## config.mk

```make
export PLATFORM = ihp-sg13g2
export DESIGN_NAME = ffp_write_arbiter
export DESIGN_NICKNAME = d
export VERILOG_FILES = /design/src/rtl/ffp_write_arbiter.sv
export SDC_FILE = /design/constraint.sdc
export NUM_CORES = 1
export LEC_CHECK = 0
export ABC_AREA = 1
export BUFFER_PORTS_ARGS = -buffer_cell sg13g2_buf_4
export CAP_MARGIN = 20
export CORE_MARGIN = 20
export CORE_UTILIZATION = 45
export CTS_CLUSTER_SIZE = 7
export DETAILED_ROUTE_END_ITERATION = 10
export GPL_ROUTABILITY_DRIVEN = 0
export GPL_TIMING_DRIVEN = 0
export PLACE_DENSITY = 0.68
export SETUP_SLACK_MARGIN = 0.4
export SKIP_CTS_REPAIR_TIMING = 1
export SLEW_MARGIN = 20
export SYNTH_ARGS = -nofsm -noshare
export SYNTH_HDL_FRONTEND = slang
export SYNTH_SLANG_ARGS = --single-unit
export TNS_END_PERCENT = 5
```

## constraint.sdc

```tcl
create_clock -name clk -period 1.3 [get_ports clk]
set_input_delay 0.065 -clock clk [delete_from_list [all_inputs] [get_ports clk]]
set_output_delay 0.065 -clock clk [all_outputs]
set_load 0.02 [all_outputs]
```

## src/rtl/ffp_write_arbiter.sv

```systemverilog
// Round-robin write arbiter in front of one shared enable/D/Q register.
// An owner keeps the register for up to MAX_BURST consecutive writes, then it rotates.
module ffp_write_arbiter #(
    parameter int N_REQ     = 4,
    parameter int WIDTH     = 4,
    parameter int MAX_BURST = 2
) (
    input  logic                       clk,
    input  logic                       reset,
    input  logic [N_REQ-1:0]           req,
    input  logic [N_REQ*WIDTH-1:0]     wdata,
    output logic [N_REQ-1:0]           gnt,
    output logic                       reg_en,
    output logic [WIDTH-1:0]           reg_d,
    output logic [$clog2(N_REQ)-1:0]   owner,
    output logic                       busy
);

    localparam int IW = $clog2(N_REQ);
    localparam int CW = $clog2(MAX_BURST + 1);

    typedef enum logic {
        IDLE,
        GRANT
    } state_t;

    state_t         state;
    logic [IW-1:0]  ptr;
    logic [CW-1:0]  cnt;
    logic           found;
    logic [IW-1:0]  winner;
    logic           cont;

    assign cont = (state == GRANT) && req[owner] && (cnt < CW'(MAX_BURST));

    // Search starts at ptr; the IW-bit sum wraps modulo N_REQ because N_REQ is a power of two.
    always_comb begin
        // NOTE: every always_comb output gets a default first so no path can infer a latch.
        found  = 1'b0;
        winner = '0;
        for (int i = 0; i < N_REQ; i++) begin
            if (!found && req[ptr + IW'(i)]) begin
                found  = 1'b1;
                winner = ptr + IW'(i);
            end
        end
    end

    // NOTE: state registers use non-blocking assignments so all flops update together at the edge.
    always_ff @(posedge clk) begin
        if (!reset) begin
            state  <= IDLE;
            ptr    <= '0;
            cnt    <= '0;
            gnt    <= '0;
            reg_en <= 1'b0;
            reg_d  <= '0;
            owner  <= '0;
            busy   <= 1'b0;
        end else if (cont) begin
            cnt    <= cnt + 1'b1;
            reg_en <= 1'b1;
            busy   <= 1'b1;
            reg_d  <= wdata[owner*WIDTH +: WIDTH];
        end else if (found) begin
            state  <= GRANT;
            gnt    <= {{(N_REQ-1){1'b0}}, 1'b1} << winner;
            owner  <= winner;
            cnt    <= CW'(1);
            reg_en <= 1'b1;
            busy   <= 1'b1;
            reg_d  <= wdata[winner*WIDTH +: WIDTH];
            ptr    <= winner + 1'b1;
        end else begin
            // Idle keeps reg_d and owner so the last write stays observable.
            state  <= IDLE;
            gnt    <= '0;
            reg_en <= 1'b0;
            busy   <= 1'b0;
            cnt    <= '0;
        end
    end

endmodule
```

## ihp-sg13g2_excerpts/config.mk

```make
# Some lines of ihp-sg13g2/config.mk
# The design's config.mk overrides what is set with ?=.
export DONT_USE_CELLS += \
sg13g2_lgcp_1 \
sg13g2_sighold \
sg13g2_slgcp_1 \
sg13g2_dfrbp_2
export MIN_ROUTING_LAYER    ?= Metal2
export MAX_ROUTING_LAYER    ?= Metal5
```

## ihp-sg13g2_excerpts/tech.lef

```lef
# Some lines of ihp-sg13g2/lef/sg13g2_tech.lef
LAYER Metal1
  TYPE ROUTING ;
  DIRECTION HORIZONTAL ;
  PITCH 0.42 ;
  WIDTH 0.16 ;
END Metal1
LAYER Metal2
  TYPE ROUTING ;
  DIRECTION VERTICAL ;
  PITCH 0.48 ;
  WIDTH 0.20 ;
END Metal2
LAYER Metal3
  TYPE ROUTING ;
  DIRECTION HORIZONTAL ;
  PITCH 0.42 ;
  WIDTH 0.20 ;
END Metal3
LAYER Metal4
  TYPE ROUTING ;
  DIRECTION VERTICAL ;
  PITCH 0.48 ;
  WIDTH 0.20 ;
END Metal4
LAYER Metal5
  TYPE ROUTING ;
  DIRECTION HORIZONTAL ;
  PITCH 0.42 ;
  WIDTH 0.20 ;
END Metal5
# Some lines of ihp-sg13g2/lef/sg13g2_stdcell.lef
SITE CoreSite
  CLASS CORE ;
  SIZE 0.48 BY 3.78 ;
END CoreSite
```

## ihp-sg13g2_excerpts/setRC.tcl

```tcl
# Some lines of ihp-sg13g2/setRC.tcl
# kohm/um and pF/um, for estimates until the routed wires are extracted.
set_layer_rc -layer Metal2 -resistance 2.53519E-03 -capacitance 1.69121E-04
set_layer_rc -layer Metal3 -resistance 1.54329E-03 -capacitance 1.82832E-04
set_layer_rc -layer Metal4 -resistance 6.31424E-04 -capacitance 1.66454E-04
set_layer_rc -layer Metal5 -resistance 6.84051E-04 -capacitance 8.57431E-05
set_wire_rc -signal -resistance 2.07259E-03 -capacitance 1.73072E-04
set_wire_rc -clock -resistance 2.48603E-03 -capacitance 1.44812E-04
```

## ihp-sg13g2_excerpts/cells.lib

```liberty
/* Excerpt of the cell library that the flow read, with its values unchanged. Cells: for some kinds
   of gate, the type with the most total area after synthesis of the first run. It also covers part
   of the worst setup path after layout of the first run. Some of that path's arcs have their delay
   table, with only the index points near the path's slews and loads. The other tables are samples,
   cut to their first index points. Other cells, attributes and tables are omitted. */
/* ihp-sg13g2/lib/sg13g2_stdcell_typ_1p20V_25C.lib */
library (sg13g2_stdcell_typ_1p20V_25C) {
  delay_model : table_lookup;
  capacitive_load_unit (1,pf);
  leakage_power_unit : "1pW";
  time_unit : "1ns";
  voltage_unit : "1V";
  input_threshold_pct_fall : 50;
  input_threshold_pct_rise : 50;
  nom_temperature : 25;
  nom_voltage : 1.2;
  output_threshold_pct_fall : 50;
  output_threshold_pct_rise : 50;
  slew_lower_threshold_pct_fall : 20;
  slew_lower_threshold_pct_rise : 20;
  slew_upper_threshold_pct_fall : 80;
  slew_upper_threshold_pct_rise : 80;
  operating_conditions (sg13g2_stdcell_typ_1p20V_25C) {
    process : 1;
    temperature : 25;
    voltage : 1.2;
  }
  lu_table_template (TIMING_DELAY_7x7ds1) {
    variable_1 : input_net_transition;
    variable_2 : total_output_net_capacitance;
  }
  power_lut_template (passive_POWER_7x1ds1) {
    variable_1 : input_transition_time;
  }
  cell (sg13g2_a21oi_1) {
    area : 9.072;
    cell_leakage_power : 114.477;
    pin (Y) {
      direction : "output";
      function : "!((A1*A2)+B1)";
    }
    pin (A1) {
      direction : "input";
      capacitance : 0.00301392;
      rise_capacitance : 0.00298592;
      fall_capacitance : 0.00304192;
    }
    pin (A2) {
      direction : "input";
      capacitance : 0.00304949;
      rise_capacitance : 0.00309582;
      fall_capacitance : 0.00300316;
    }
    pin (B1) {
      direction : "input";
      capacitance : 0.00287829;
      rise_capacitance : 0.0029488;
      fall_capacitance : 0.00280779;
    }
  }
  cell (sg13g2_a21oi_2) {
    area : 14.5152;
    pin (Y) {
      direction : "output";
      function : "!((A1*A2)+B1)";
      timing () {
        related_pin : "A2";
        timing_sense : negative_unate;
        timing_type : combinational;
        cell_rise (TIMING_DELAY_7x7ds1) {
          index_1 ("0.0186, 0.0966, 0.174");
          index_2 ("0.001, 0.0468");
          values ( \
            "0.0509954, 0.185723", \
            "0.0785486, 0.218856", \
            "0.0945351, 0.246691" \
          );
        }
      }
    }
    pin (A1) {
      direction : "input";
      capacitance : 0.00581304;
      rise_capacitance : 0.00575811;
      fall_capacitance : 0.00586796;
    }
    pin (A2) {
      direction : "input";
      capacitance : 0.00608028;
      rise_capacitance : 0.00617136;
      fall_capacitance : 0.0059892;
    }
    pin (B1) {
      direction : "input";
      capacitance : 0.00564011;
      rise_capacitance : 0.00578165;
      fall_capacitance : 0.00549856;
    }
  }
  cell (sg13g2_buf_8) {
    area : 23.5872;
    pin (X) {
      direction : "output";
      function : "A";
      timing () {
        related_pin : "A";
        timing_sense : positive_unate;
        timing_type : combinational;
        cell_fall (TIMING_DELAY_7x7ds1) {
          index_1 ("0.0186, 0.0966");
          index_2 ("0.001, 0.1872, 0.312");
          values ( \
            "0.0630408, 0.128584, 0.164302", \
            "0.100198, 0.166951, 0.202729" \
          );
        }
      }
    }
    pin (A) {
      direction : "input";
      capacitance : 0.00856578;
      rise_capacitance : 0.00870885;
      fall_capacitance : 0.00842272;
    }
  }
  cell (sg13g2_dfrbpq_1) {
    area : 48.9888;
    cell_leakage_power : 510.516;
    pin (Q) {
      direction : "output";
      function : "IQ";
    }
    pin (CLK) {
      direction : "input";
      capacitance : 0.00276968;
      rise_capacitance : 0.00296935;
      fall_capacitance : 0.00253673;
      internal_power () {
        rise_power (passive_POWER_7x1ds1) {
          index_1 ("0.0186, 0.0966");
          values ( \
            "0.0110468, 0.0106605" \
          );
        }
      }
    }
    pin (D) {
      direction : "input";
      capacitance : 0.00141962;
      rise_capacitance : 0.00140953;
      fall_capacitance : 0.00142972;
    }
    pin (RESET_B) {
      direction : "input";
      capacitance : 0.00508666;
      rise_capacitance : 0.00509659;
      fall_capacitance : 0.00507838;
    }
    ff (IQ,IQN) {
      clear : "RESET_B'";
      clocked_on : "CLK";
      next_state : "D";
    }
  }
  cell (sg13g2_dfrbpq_2) {
    area : 50.8032;
    pin (Q) {
      direction : "output";
      function : "IQ";
      timing () {
        related_pin : "CLK";
        timing_sense : non_unate;
        timing_type : rising_edge;
        cell_fall (TIMING_DELAY_7x7ds1) {
          index_1 ("0.0186, 0.0966");
          index_2 ("0.001, 0.0468");
          values ( \
            "0.166796, 0.229169", \
            "0.204373, 0.266674" \
          );
        }
      }
    }
    pin (CLK) {
      direction : "input";
      capacitance : 0.00277906;
      rise_capacitance : 0.00297907;
      fall_capacitance : 0.00254571;
    }
    pin (D) {
      direction : "input";
      capacitance : 0.00142328;
      rise_capacitance : 0.00141333;
      fall_capacitance : 0.00143324;
    }
    pin (RESET_B) {
      direction : "input";
      capacitance : 0.00513072;
      rise_capacitance : 0.00514108;
      fall_capacitance : 0.00512209;
    }
    ff (IQ,IQN) {
      clear : "RESET_B'";
      clocked_on : "CLK";
      next_state : "D";
    }
  }
  cell (sg13g2_inv_1) {
    area : 5.4432;
    pin (Y) {
      direction : "output";
      function : "!(A)";
      timing () {
        related_pin : "A";
        timing_sense : negative_unate;
        timing_type : combinational;
        cell_rise (TIMING_DELAY_7x7ds1) {
          index_1 ("0.0186, 0.0966, 0.174");
          index_2 ("0.001, 0.0234");
          values ( \
            "0.0205647, 0.0848969", \
            "0.0398334, 0.127379", \
            "0.0494593, 0.16103" \
          );
        }
      }
    }
    pin (A) {
      direction : "input";
      capacitance : 0.00286745;
      rise_capacitance : 0.0029192;
      fall_capacitance : 0.00281571;
    }
  }
  cell (sg13g2_nand2_1) {
    area : 7.2576;
    cell_leakage_power : 81.2456;
    pin (Y) {
      direction : "output";
      function : "!(A*B)";
      timing () {
        related_pin : "B";
        timing_sense : negative_unate;
        timing_type : combinational;
        cell_fall (TIMING_DELAY_7x7ds1) {
          index_1 ("0.0186, 0.0966");
          index_2 ("0.001, 0.0234");
          values ( \
            "0.0350609, 0.128175", \
            "0.0596944, 0.16506" \
          );
        }
      }
    }
    pin (A) {
      direction : "input";
      capacitance : 0.00288593;
      rise_capacitance : 0.00292764;
      fall_capacitance : 0.00284422;
    }
    pin (B) {
      direction : "input";
      capacitance : 0.00297812;
      rise_capacitance : 0.00309603;
      fall_capacitance : 0.0028602;
    }
  }
  cell (sg13g2_nor2_1) {
    area : 7.2576;
    cell_leakage_power : 82.9235;
    pin (Y) {
      direction : "output";
      function : "!(A+B)";
    }
    pin (A) {
      direction : "input";
      capacitance : 0.00304068;
      rise_capacitance : 0.00301218;
      fall_capacitance : 0.00306918;
    }
    pin (B) {
      direction : "input";
      capacitance : 0.00291906;
      rise_capacitance : 0.00299277;
      fall_capacitance : 0.00284534;
    }
  }
  cell (sg13g2_nor3_2) {
    area : 16.3296;
    pin (Y) {
      direction : "output";
      function : "!(A+B+C)";
      timing () {
        related_pin : "C";
        timing_sense : negative_unate;
        timing_type : combinational;
        cell_rise (TIMING_DELAY_7x7ds1) {
          index_1 ("0.0186, 0.0966");
          index_2 ("0.001, 0.0468, 0.078");
          values ( \
            "0.0462979, 0.253526, 0.390759", \
            "0.0695274, 0.282839, 0.420789" \
          );
        }
      }
    }
    pin (A) {
      direction : "input";
      capacitance : 0.00575969;
      rise_capacitance : 0.00569391;
      fall_capacitance : 0.00582547;
    }
    pin (B) {
      direction : "input";
      capacitance : 0.0057518;
      rise_capacitance : 0.00575015;
      fall_capacitance : 0.00575344;
    }
    pin (C) {
      direction : "input";
      capacitance : 0.00557185;
      rise_capacitance : 0.00574315;
      fall_capacitance : 0.00540054;
    }
  }
  cell (sg13g2_o21ai_1) {
    area : 9.072;
    cell_leakage_power : 126.64;
    pin (Y) {
      direction : "output";
      function : "!((A1+A2)*B1)";
    }
    pin (A1) {
      direction : "input";
      capacitance : 0.00337155;
      rise_capacitance : 0.00346418;
      fall_capacitance : 0.00327892;
    }
    pin (A2) {
      direction : "input";
      capacitance : 0.0033406;
      rise_capacitance : 0.00352754;
      fall_capacitance : 0.00315366;
    }
    pin (B1) {
      direction : "input";
      capacitance : 0.00320963;
      rise_capacitance : 0.00329962;
      fall_capacitance : 0.00311964;
    }
  }
}
```

* Word level (Yosys, flattened, before mapping)
Index checks and enable logic that the tools add are counted.
Cells by class: shift operators 3, bitwise operators 1, order comparisons 6, reductions and logical operators 10, multiplexer cells 25, add/subtract/negate cells 5
Operators with widths (number):
- $shiftx 16x5->4 | 2
- $lt 2x3->1 const B | 5
- $mux 1 | 12
- $mux 4 | 3
- $bmux 1 s2 | 5
- $mux 2 | 5
- $add 2x1->2 const B | 3
- $logic_and 1x1->1 | 5
- $add 2x2->2 const B | 2
- $shl 1x2->4 const A | 1
- $logic_not 1->1 | 3
- $lt 2x2->1 const B | 1
- $reduce_and 2->1 | 1
- $reduce_bool 2->1 | 1
- $not 1->1 | 1
Storage, ports and cells: word-level logic and storage cells 57, register bits after elaboration 16

* Depth between registers and ports, before layout
Gate-level depths: netlist of the first run.
word-level depth 15, mapped depth 16

* Worst setup path after synthesis of the first run
No wires, ideal clock.
path type reg-to-reg, start point register ptr[0], end point register reg_d[0], required time 1.177 ns, clock period less this slack 1.252 ns, cell stages (with the launch flop) 15, path slack 0.048 ns, library setup time 0.123 ns, arrival 1.129 ns, cell sequence dfrbpq_1 -> buf_8 -> xnor2_1 -> nand2_1 -> nand2_2 -> nor2_2 -> nand2_2 -> nand3_1 -> nor2_2 -> nand2_1 -> nand2_1 -> nor2_1 -> nand2_1 -> nand2_1 -> a21oi_1
Between the ends: word-level cells in the longest chain between the ends 15, elaborated cells between the ends (all ways) 29, classes of those cells add/sub: 3; shift: 1; mux: 18; reduce/logical: 7
Ends and longest elaborated chain:
- start: declaration | line 28 | logic [IW-1:0] ptr;
- start signal: assignment | line 73 | ptr <= winner + 1'b1;
- parallel branches: the longest is 15 deep, another holds $add 2x1->2
- end signal: assignment | line 64 | reg_d <= wdata[owner*WIDTH +: WIDTH];
- end signal: assignment | line 72 | reg_d <= wdata[winner*WIDTH +: WIDTH];
- end: declaration | line 14 | output logic [WIDTH-1:0] reg_d,
Several ways; the timed one is not identified. The select of a mux whose other input is x is not followed. A chain may end at the register's enable or synchronous reset.

* Final worst setup path of the first run
start point register ptr[0], end point register reg_d[1]
Same word-level chain as after synthesis.

* Use of the excerpt's cells after synthesis of the first run
Cells by type:
- dfrbpq_1 | number 16, total area 783.8 µm²
- nand2_1 | number 48, total area 348.4 µm²
- a21oi_1 | number 24, total area 217.7 µm²
- nor2_1 | number 30, total area 217.7 µm²
- o21ai_1 | number 17, total area 154.2 µm²
- inv_1 | number 27, total area 147.0 µm²
- buf_8 | number 2, total area 47.2 µm²
- types not in the excerpt (15) | number 32, total area 328.4 µm²
- all cells | number 196, total area 2244.4 µm²

* Cell delays on the worst setup path of the routed design of the first run
Extracted parasitics: loads include the wires, and delays are computed at the effective capacitance, not at the whole load.
Launch: path type reg-to-reg, launch clock arrival 0.1820 ns
Arc by arc:
- dfrbpq_2 | timing arc CLK to Q, edges rise to fall, wire delay to the input 0.0000 ns, input slew 0.0345 ns, load 0.0170 pF, cell delay 0.1961 ns, output arrival 0.3781 ns
- buf_8 | timing arc A to X, edges fall to fall, wire delay to the input 0.0001 ns, input slew 0.0388 ns, load 0.0256 pF, cell delay 0.0812 ns, output arrival 0.4595 ns
- buf_16 | timing arc A to X, edges fall to fall, wire delay to the input 0.0004 ns, input slew 0.0253 ns, load 0.0410 pF, cell delay 0.0734 ns, output arrival 0.5332 ns
- nand2_1 | timing arc A to Y, edges fall to rise, wire delay to the input 0.0001 ns, input slew 0.0235 ns, load 0.0132 pF, cell delay 0.0597 ns, output arrival 0.5931 ns
- nand2_2 | timing arc B to Y, edges rise to fall, wire delay to the input 0.0001 ns, input slew 0.0649 ns, load 0.0192 pF, cell delay 0.0904 ns, output arrival 0.6836 ns
- inv_1 | timing arc A to Y, edges fall to rise, wire delay to the input 0.0002 ns, input slew 0.0746 ns, load 0.0038 pF, cell delay 0.0444 ns, output arrival 0.7281 ns
- nand2_1 | timing arc A to Y, edges rise to fall, wire delay to the input 0.0000 ns, input slew 0.0340 ns, load 0.0081 pF, cell delay 0.0658 ns, output arrival 0.7939 ns
- nor2_1 | timing arc B to Y, edges fall to rise, wire delay to the input 0.0001 ns, input slew 0.0587 ns, load 0.0045 pF, cell delay 0.0691 ns, output arrival 0.8631 ns
- nand2_1 | timing arc B to Y, edges rise to fall, wire delay to the input 0.0000 ns, input slew 0.0612 ns, load 0.0040 pF, cell delay 0.0617 ns, output arrival 0.9248 ns
- nand3_1 | timing arc A to Y, edges fall to rise, wire delay to the input 0.0000 ns, input slew 0.0395 ns, load 0.0064 pF, cell delay 0.0487 ns, output arrival 0.9735 ns
- nand2_2 | timing arc B to Y, edges rise to fall, wire delay to the input 0.0000 ns, input slew 0.0554 ns, load 0.0159 pF, cell delay 0.0791 ns, output arrival 1.0527 ns
- buf_8 | timing arc A to X, edges fall to fall, wire delay to the input 0.0002 ns, input slew 0.0598 ns, load 0.0378 pF, cell delay 0.0954 ns, output arrival 1.1483 ns
- buf_2 | timing arc A to X, edges fall to fall, wire delay to the input 0.0010 ns, input slew 0.0300 ns, load 0.0139 pF, cell delay 0.0836 ns, output arrival 1.2329 ns
- nor3_2 | timing arc C to Y, edges fall to rise, wire delay to the input 0.0002 ns, input slew 0.0336 ns, load 0.0044 pF, cell delay 0.0662 ns, output arrival 1.2993 ns
- nor2_1 | timing arc A to Y, edges rise to fall, wire delay to the input 0.0000 ns, input slew 0.0671 ns, load 0.0056 pF, cell delay 0.0547 ns, output arrival 1.3540 ns
- nand3_1 | timing arc B to Y, edges fall to rise, wire delay to the input 0.0001 ns, input slew 0.0362 ns, load 0.0037 pF, cell delay 0.0437 ns, output arrival 1.3978 ns
- nand2_1 | timing arc A to Y, edges rise to fall, wire delay to the input 0.0000 ns, input slew 0.0384 ns, load 0.0085 pF, cell delay 0.0688 ns, output arrival 1.4666 ns
- a21oi_2 | timing arc A2 to Y, edges fall to rise, wire delay to the input 0.0001 ns, input slew 0.0624 ns, load 0.0043 pF, cell delay 0.0763 ns, output arrival 1.5430 ns
End of the path: arrival 1.5431 ns, required time 1.3614 ns, path slack -0.1817 ns

==> results of run 1 <==
==> worst max-delay path: cells and delay by family (launching register included) <==
family	cells	cell delay, ns
flops	1	0.20
buf+inv	5	0.37
simple gates	11	0.71
compound gates	1	0.08
==> per-stage QoR <==
stage | utilization [%] | setup slack [ns] | total power [uW] | hold slack (ns)
detailed placement | 64.1 | -0.499 | 2420 | 0.244
finish | 72.0 | -0.182 | 3120 | 0.0517
global placement | 63.1 | -0.214 | 2350 | 0.248
CTS | 66.2 | -0.513 | 2710 | 0.0475
global route | 72.0 | -0.307 | 3340 | 0.0501
floorplan | - | 0.0663 | 1940 | 0.152
==> cell families after synthesis <==
logic type             count (synthesis)  share of synthesized area [%]
AND/OR/NAND/NOR                       99                           34.4
flip-flops                            16                           34.9
buffers and inverters                 33                           10.3
AO/OA/AOI/OAI                         44                           18.2
XOR/XNOR                               3                           1.94
other                                  1                          0.323
==> how the worst min path moves through the flow <==
stage	from	endpoint	depth (start not counted)
3_5_place_dp	reset	gnt[3]	3
2_1_floorplan	reset	gnt[3]	2
3_3_place_gp	reset	owner[1]	3
4_1_cts	reset	reg_d[3]	3
6_report	reset	reg_d[3]	3
5_1_grt	reset	owner[1]	3
==> routing by layer <==
metal | vias up | routed length, um | GRT usage [%]
Metal5 | - | 0 | 0
Metal3 | 29 | 2350 | 9.70
Metal4 | 0 | 137 | 0
Metal1 | 771 | - | -
Metal2 | 652 | 2950 | 15.7
==> area by class of cell <==
cell class | count | area share, %
multi-input combinational | 146 | 40.3
sequential | 16 | 24.3
timing repair buffer | 54 | 21.5
inverter | 28 | 5.10
tie | 16 | 3.58
clock buffer | 8 | 2.91
buffer | 5 | 2.35
==> synth_stat cells <==
library cell and number:
a21o_1 2, a21oi_1 24, a22oi_1 1, buf_1 2, buf_4 1, buf_8 2, dfrbpq_1 16, inv_1 27
inv_2 1, nand2_1 48, nand2_2 3, nand3_1 6, nand4_1 1, nor2_1 30, nor2_2 2, nor2b_1 3
nor2b_2 1, nor3_1 5, o21ai_1 17, tiehi 1, xnor2_1 2, xor2_1 1
==> sequential cells by signal (all words and copies together) (netlist names) <==
name	flops
cnt	2
gnt	4
owner	2
ptr	2
busy	1
reg_d	4
state	1
==> power breakdown <==
group	switching, uW	internal (uW)
logic	1030	803
clock network	127	167
registers	92.7	902
==> impl_results.md, run 1 <==
- Status: finished with violations
- Violated checks: negative setup slack
- Die footprint: 12,200 um2
- Number of core rows: 17
- Detail Route Antenna Nets: 0
- Top cell by count, worst path: nand2_1
- Post-synth cell types: 22
- Post-detail-place hpwl: 4170 um
- H-tree Lvls: 2
- Post-Syn Area: 2240 um2
- CP Max Fanout: 8
- DP Area: 2880 um2
- Reg2Reg Setup Slack: -0.18 ns
- Via Count: 1,452
- Fin Setup TNS: -1.15 ns
- Clk sinks: 16
- Vias in the first global route: 1,446
- Cells after Synth: 196
- Leakage power: 0.101 uW
- CP Data Arrival Time: 1.54 ns
- Max-fanout violation count: 0
- Die Height: 111 um
- Filler instances: 232
- Initial antenna violation count: 0
- Worst setup margin: -0.182 ns
- Period utilization: 114%
- Worst setup path end: reg_d[1]
- Fmax: 0.675 GHz
- Synth top area cells: dfrbpq_1 (35%), nand2_1 (16%), nor2_1 (9.7%)
- Period minus WS final: 1.48 ns
- CP Capture Type: flip-flop
- CP required: 1.36 ns
- CTS tree: done
- Critical path cell sequence: buf_8 > buf_16 > nand2_1 > nand2_2 > inv_1 > nand2_1 > nor2_1 > nand2_1 > nand3_1 > nand2_2 > buf_8 > buf_2 > nor3_2 > nor2_1 > nand3_1 > nand2_1 > a21oi_2
- Actual slew at the worst max-slew pin: 0.178 ns
- Commonest non-fill, non-tap cell in the layout: nand2_1
- Critical path class: reg2reg
- RSZ-0062 raised after global routing: true
- Port bufs: 33
- Reg area: 787 um2
- Number of CTS-inserted buffers: 5
- Design Area, Final: 3240 um2
- Reg2Reg Depth: 17
- Setup violators final: 11
- Reg-to-Reg End: reg_d[1]
- Synth Register Bits: 16
- Clk slew on worst S/H paths: 0.04 ns
- Tot GR Track Use: 6.17%
- PwrDens: 962 nW/um2
- Max-slew violation count: 0
- Fin. Hold Viols: 0
- Skew final: 0.00796 ns
- Vias per cell: 5.32
- Worst min path class: in2reg
- CP max-delay cell: dfrbpq_2
- Drt wl/cell: 19.9 um
- TritonRoute pass-1 iters: 4
- Initial drt markers: 65
- Post-synthesis sequential area ratio: 34.9%
- Synth area leader: dfrbpq_1
- Remaining DRCs: 0
- Post-Layout Cell Count: 273
- Yosys warning total: 1
- Die Span X: 111 um
- Multi-input gate area: 1300 um2
- Reg-to-reg startpoint: ptr[0]
- Initial Util: 49.8%
- Mapped Avg Cell Area: 11.5 um2
- Post-synth top area share: 34.9%
- Root buf cell: buf_4
- # nets final: 294
- Area Growth Syn to Fin: 44.4%
- Slew headroom: 92.9%
- Worst VDD drop: 11.3 mV
- Startpoint type of the worst setup path: flip-flop
- Most frequent cells in the layout: nand2_1 (40), buf_4 (39), inv_1 (23), nor2_1 (23), a21oi_1 (23)
- Tap cells: 0
- Cell count after placement: 250
- Worst path max stage delay: 0.20 ns
- Clock Latency Late Sink: 0.19 ns
- Fraction of layout cells with a size suffix above 1: 29.7%
- Post-Route WL: 5440 um
- Grt ovf: 0
- First-pass GRT wire length: 8420 um
- Pin count of the biggest net entering global routing: 9
- Core ar.: 4500 um2
- Top-level port count: 34
- CP Launch Point: ptr[0]
- Number of antenna diodes: 0
- Max Root-Sink Buffers: 2
- Max-cap violations: 0
Note: power is estimated with default switching activity, not from simulation.
==> run 2: changes to the inputs <==
Settings changed: SKIP_LAST_GASP set to 1.
==> run 2 against run 1 <==
Effect of this change:
- clock skew down 0.0017 ns
- final area down 0.95%
- final cell count unchanged
- critical path type unchanged
- total power down 2.2%
- the run still ends with negative setup slack unresolved
- count of clock-buffer cells in the layout unchanged
- via count about the same
==> impl_results.md, run 2 (synthesis results as in run 1) <==
- Worst VDD drop: 11.5 mV
- Port bufs: 33
- Period minus WS final: 1.47 ns
- Max Root-Sink Buffers: 2
- Number of core rows: 17
- Worst min path class: in2reg
- Status: finished with violations
- CTS tree: done
- Top cell by count, worst path: nand2_1
- Initial drt markers: 84
- Drt wl/cell: 19.3 um
- DRT Metal2 WL: 2760 um
- RSZ-0062 raised after global routing: true
- Detail Route Antenna Nets: 0
- Clock Latency Late Sink: 0.19 ns
- PwrDens: 950 nW/um2
- CP delay by family, top: simple AND/OR/NAND/NOR gates
- Clk slew on worst S/H paths: 0.04 ns
- Number of CTS-inserted buffers: 5
- CP Capture Type: flip-flop
- Max-cap violations: 0
- Root buf cell: buf_4
- Leakage power: 0.103 uW
- CP max-delay cell: dfrbpq_2
- Grt ovf: 0
- Commonest non-fill, non-tap cell in the layout: nand2_1
- Fraction of layout cells with a size suffix above 1: 26.7%
- Core ar.: 4500 um2
- Initial antenna violation count: 0
- Vias per cell: 5.32
- Dpl ws: -0.499 ns
- # nets final: 294
- Violated checks: negative setup slack
- Remaining DRCs: 0
- TritonRoute pass-1 iters: 4
- Slew headroom: 92.9%
- CP Buf/Inv Count: 3
- Largest regs: gnt x4, reg_d x4
- Area Growth Syn to Fin: 43.0%
- Top-level port count: 34
- Startpoint type of the worst setup path: flip-flop
- Initial Util: 49.8%
- Max-slew violation count: 0
- Vias in the first global route: 1,446
- Post-Layout Cell Count: 273
- Post-Route WL: 5270 um
- Tot GR Track Use: 6.17%
- Actual slew at the worst max-slew pin: 0.179 ns
- Metal4 wire length: 184 um
- Max-fanout violation count: 0
- Most frequent cells in the layout: nand2_1 (43), buf_4 (39), nor2_1 (24)
- Critical path cell sequence: buf_8 > buf_16 > xnor2_1 > nor2_2 > o21ai_1 > nand2_1 > nor2b_2 > nand2_2 > buf_1 > nor2_2 > nor2_1 > nand2_1 > nand2_1 > a21oi_1
- Fmax: 0.678 GHz
- H-tree Lvls: 2
- Via Count: 1,453
- Post-detail-place hpwl: 4170 um
- Skew final: 0.00629 ns
- Die footprint: 12,200 um2
- Die Height: 111 um
- Cell count after placement: 250
- Fin Setup TNS: -1.28 ns
- First-pass GRT wire length: 8420 um
- Critical path class: reg2reg
- Die Span X: 111 um
- Period utilization: 113%
- CP required: 1.37 ns
- Pin count of the biggest net entering global routing: 9
- Tot Pwr: 3050 uW
- Clk sinks: 16
- Tap cells: 0
- CP Max Fanout: 8
- Setup violators final: 11
- Number of antenna diodes: 0
- Wire length on Metal3: 2320 um
- Worst path max stage delay: 0.20 ns
- Filler instances: 234
- CP Data Arrival Time: 1.55 ns
- Fin. Hold Viols: 0
- Worst setup margin: -0.174 ns
==> run 2: per-layer routing <==
metal   part of all wire [%]  global-route usage (%)
Metal5                     0                       0
Metal2                    52                    15.7
Metal3                    44                    9.70
Metal4                   3.5                       0
==> run 2: through the flow <==
stage               instance area, um2  hold slack [ns]  utilization, %
detailed placement                2880            0.244            64.1
CTS                               2980           0.0475            66.2
global placement                  2840            0.248            63.1
finish                            3210           0.0563            71.3
floorplan                         2360            0.152               -
global route                      3210           0.0501            71.3
==> run 2: final cells by class <==
| class | count | area (um2) | area share, % |
|---|---|---|---|
| multi-input cells | 146 | 1280 | 40.0 |
| flip-flops and latches | 16 | 787 | 24.5 |
| repair buffers | 54 | 691 | 21.5 |
| inverters | 28 | 161 | 5.03 |
| tie cells | 16 | 116 | 3.62 |
| clock buffers | 8 | 94.3 | 2.94 |
| plain buffers | 5 | 76.2 | 2.37 |
==> run 2: tightest hold or removal path: stages <==
cell     delay, ns
buf_4         0.08
inv_2         0.04
a21oi_1       0.03
==> run 2: worst paths after layout <==
path | startpoint | to | cells past startpoint | slack, ns
worst max-delay path | ptr[0] | reg_d[3] | 14 | -0.17
worst min-delay path | reset | reg_d[3] | 3 | 0.06
worst max register to register | ptr[0] | reg_d[3] | 14 | -0.17
worst min register to register | gnt[2] | gnt[2] | 2 | 0.31
==> run 2: power breakdown <==
part	internal, uW	switching [uW]
combinational	779	984
sequential	902	91.0
clock	167	126
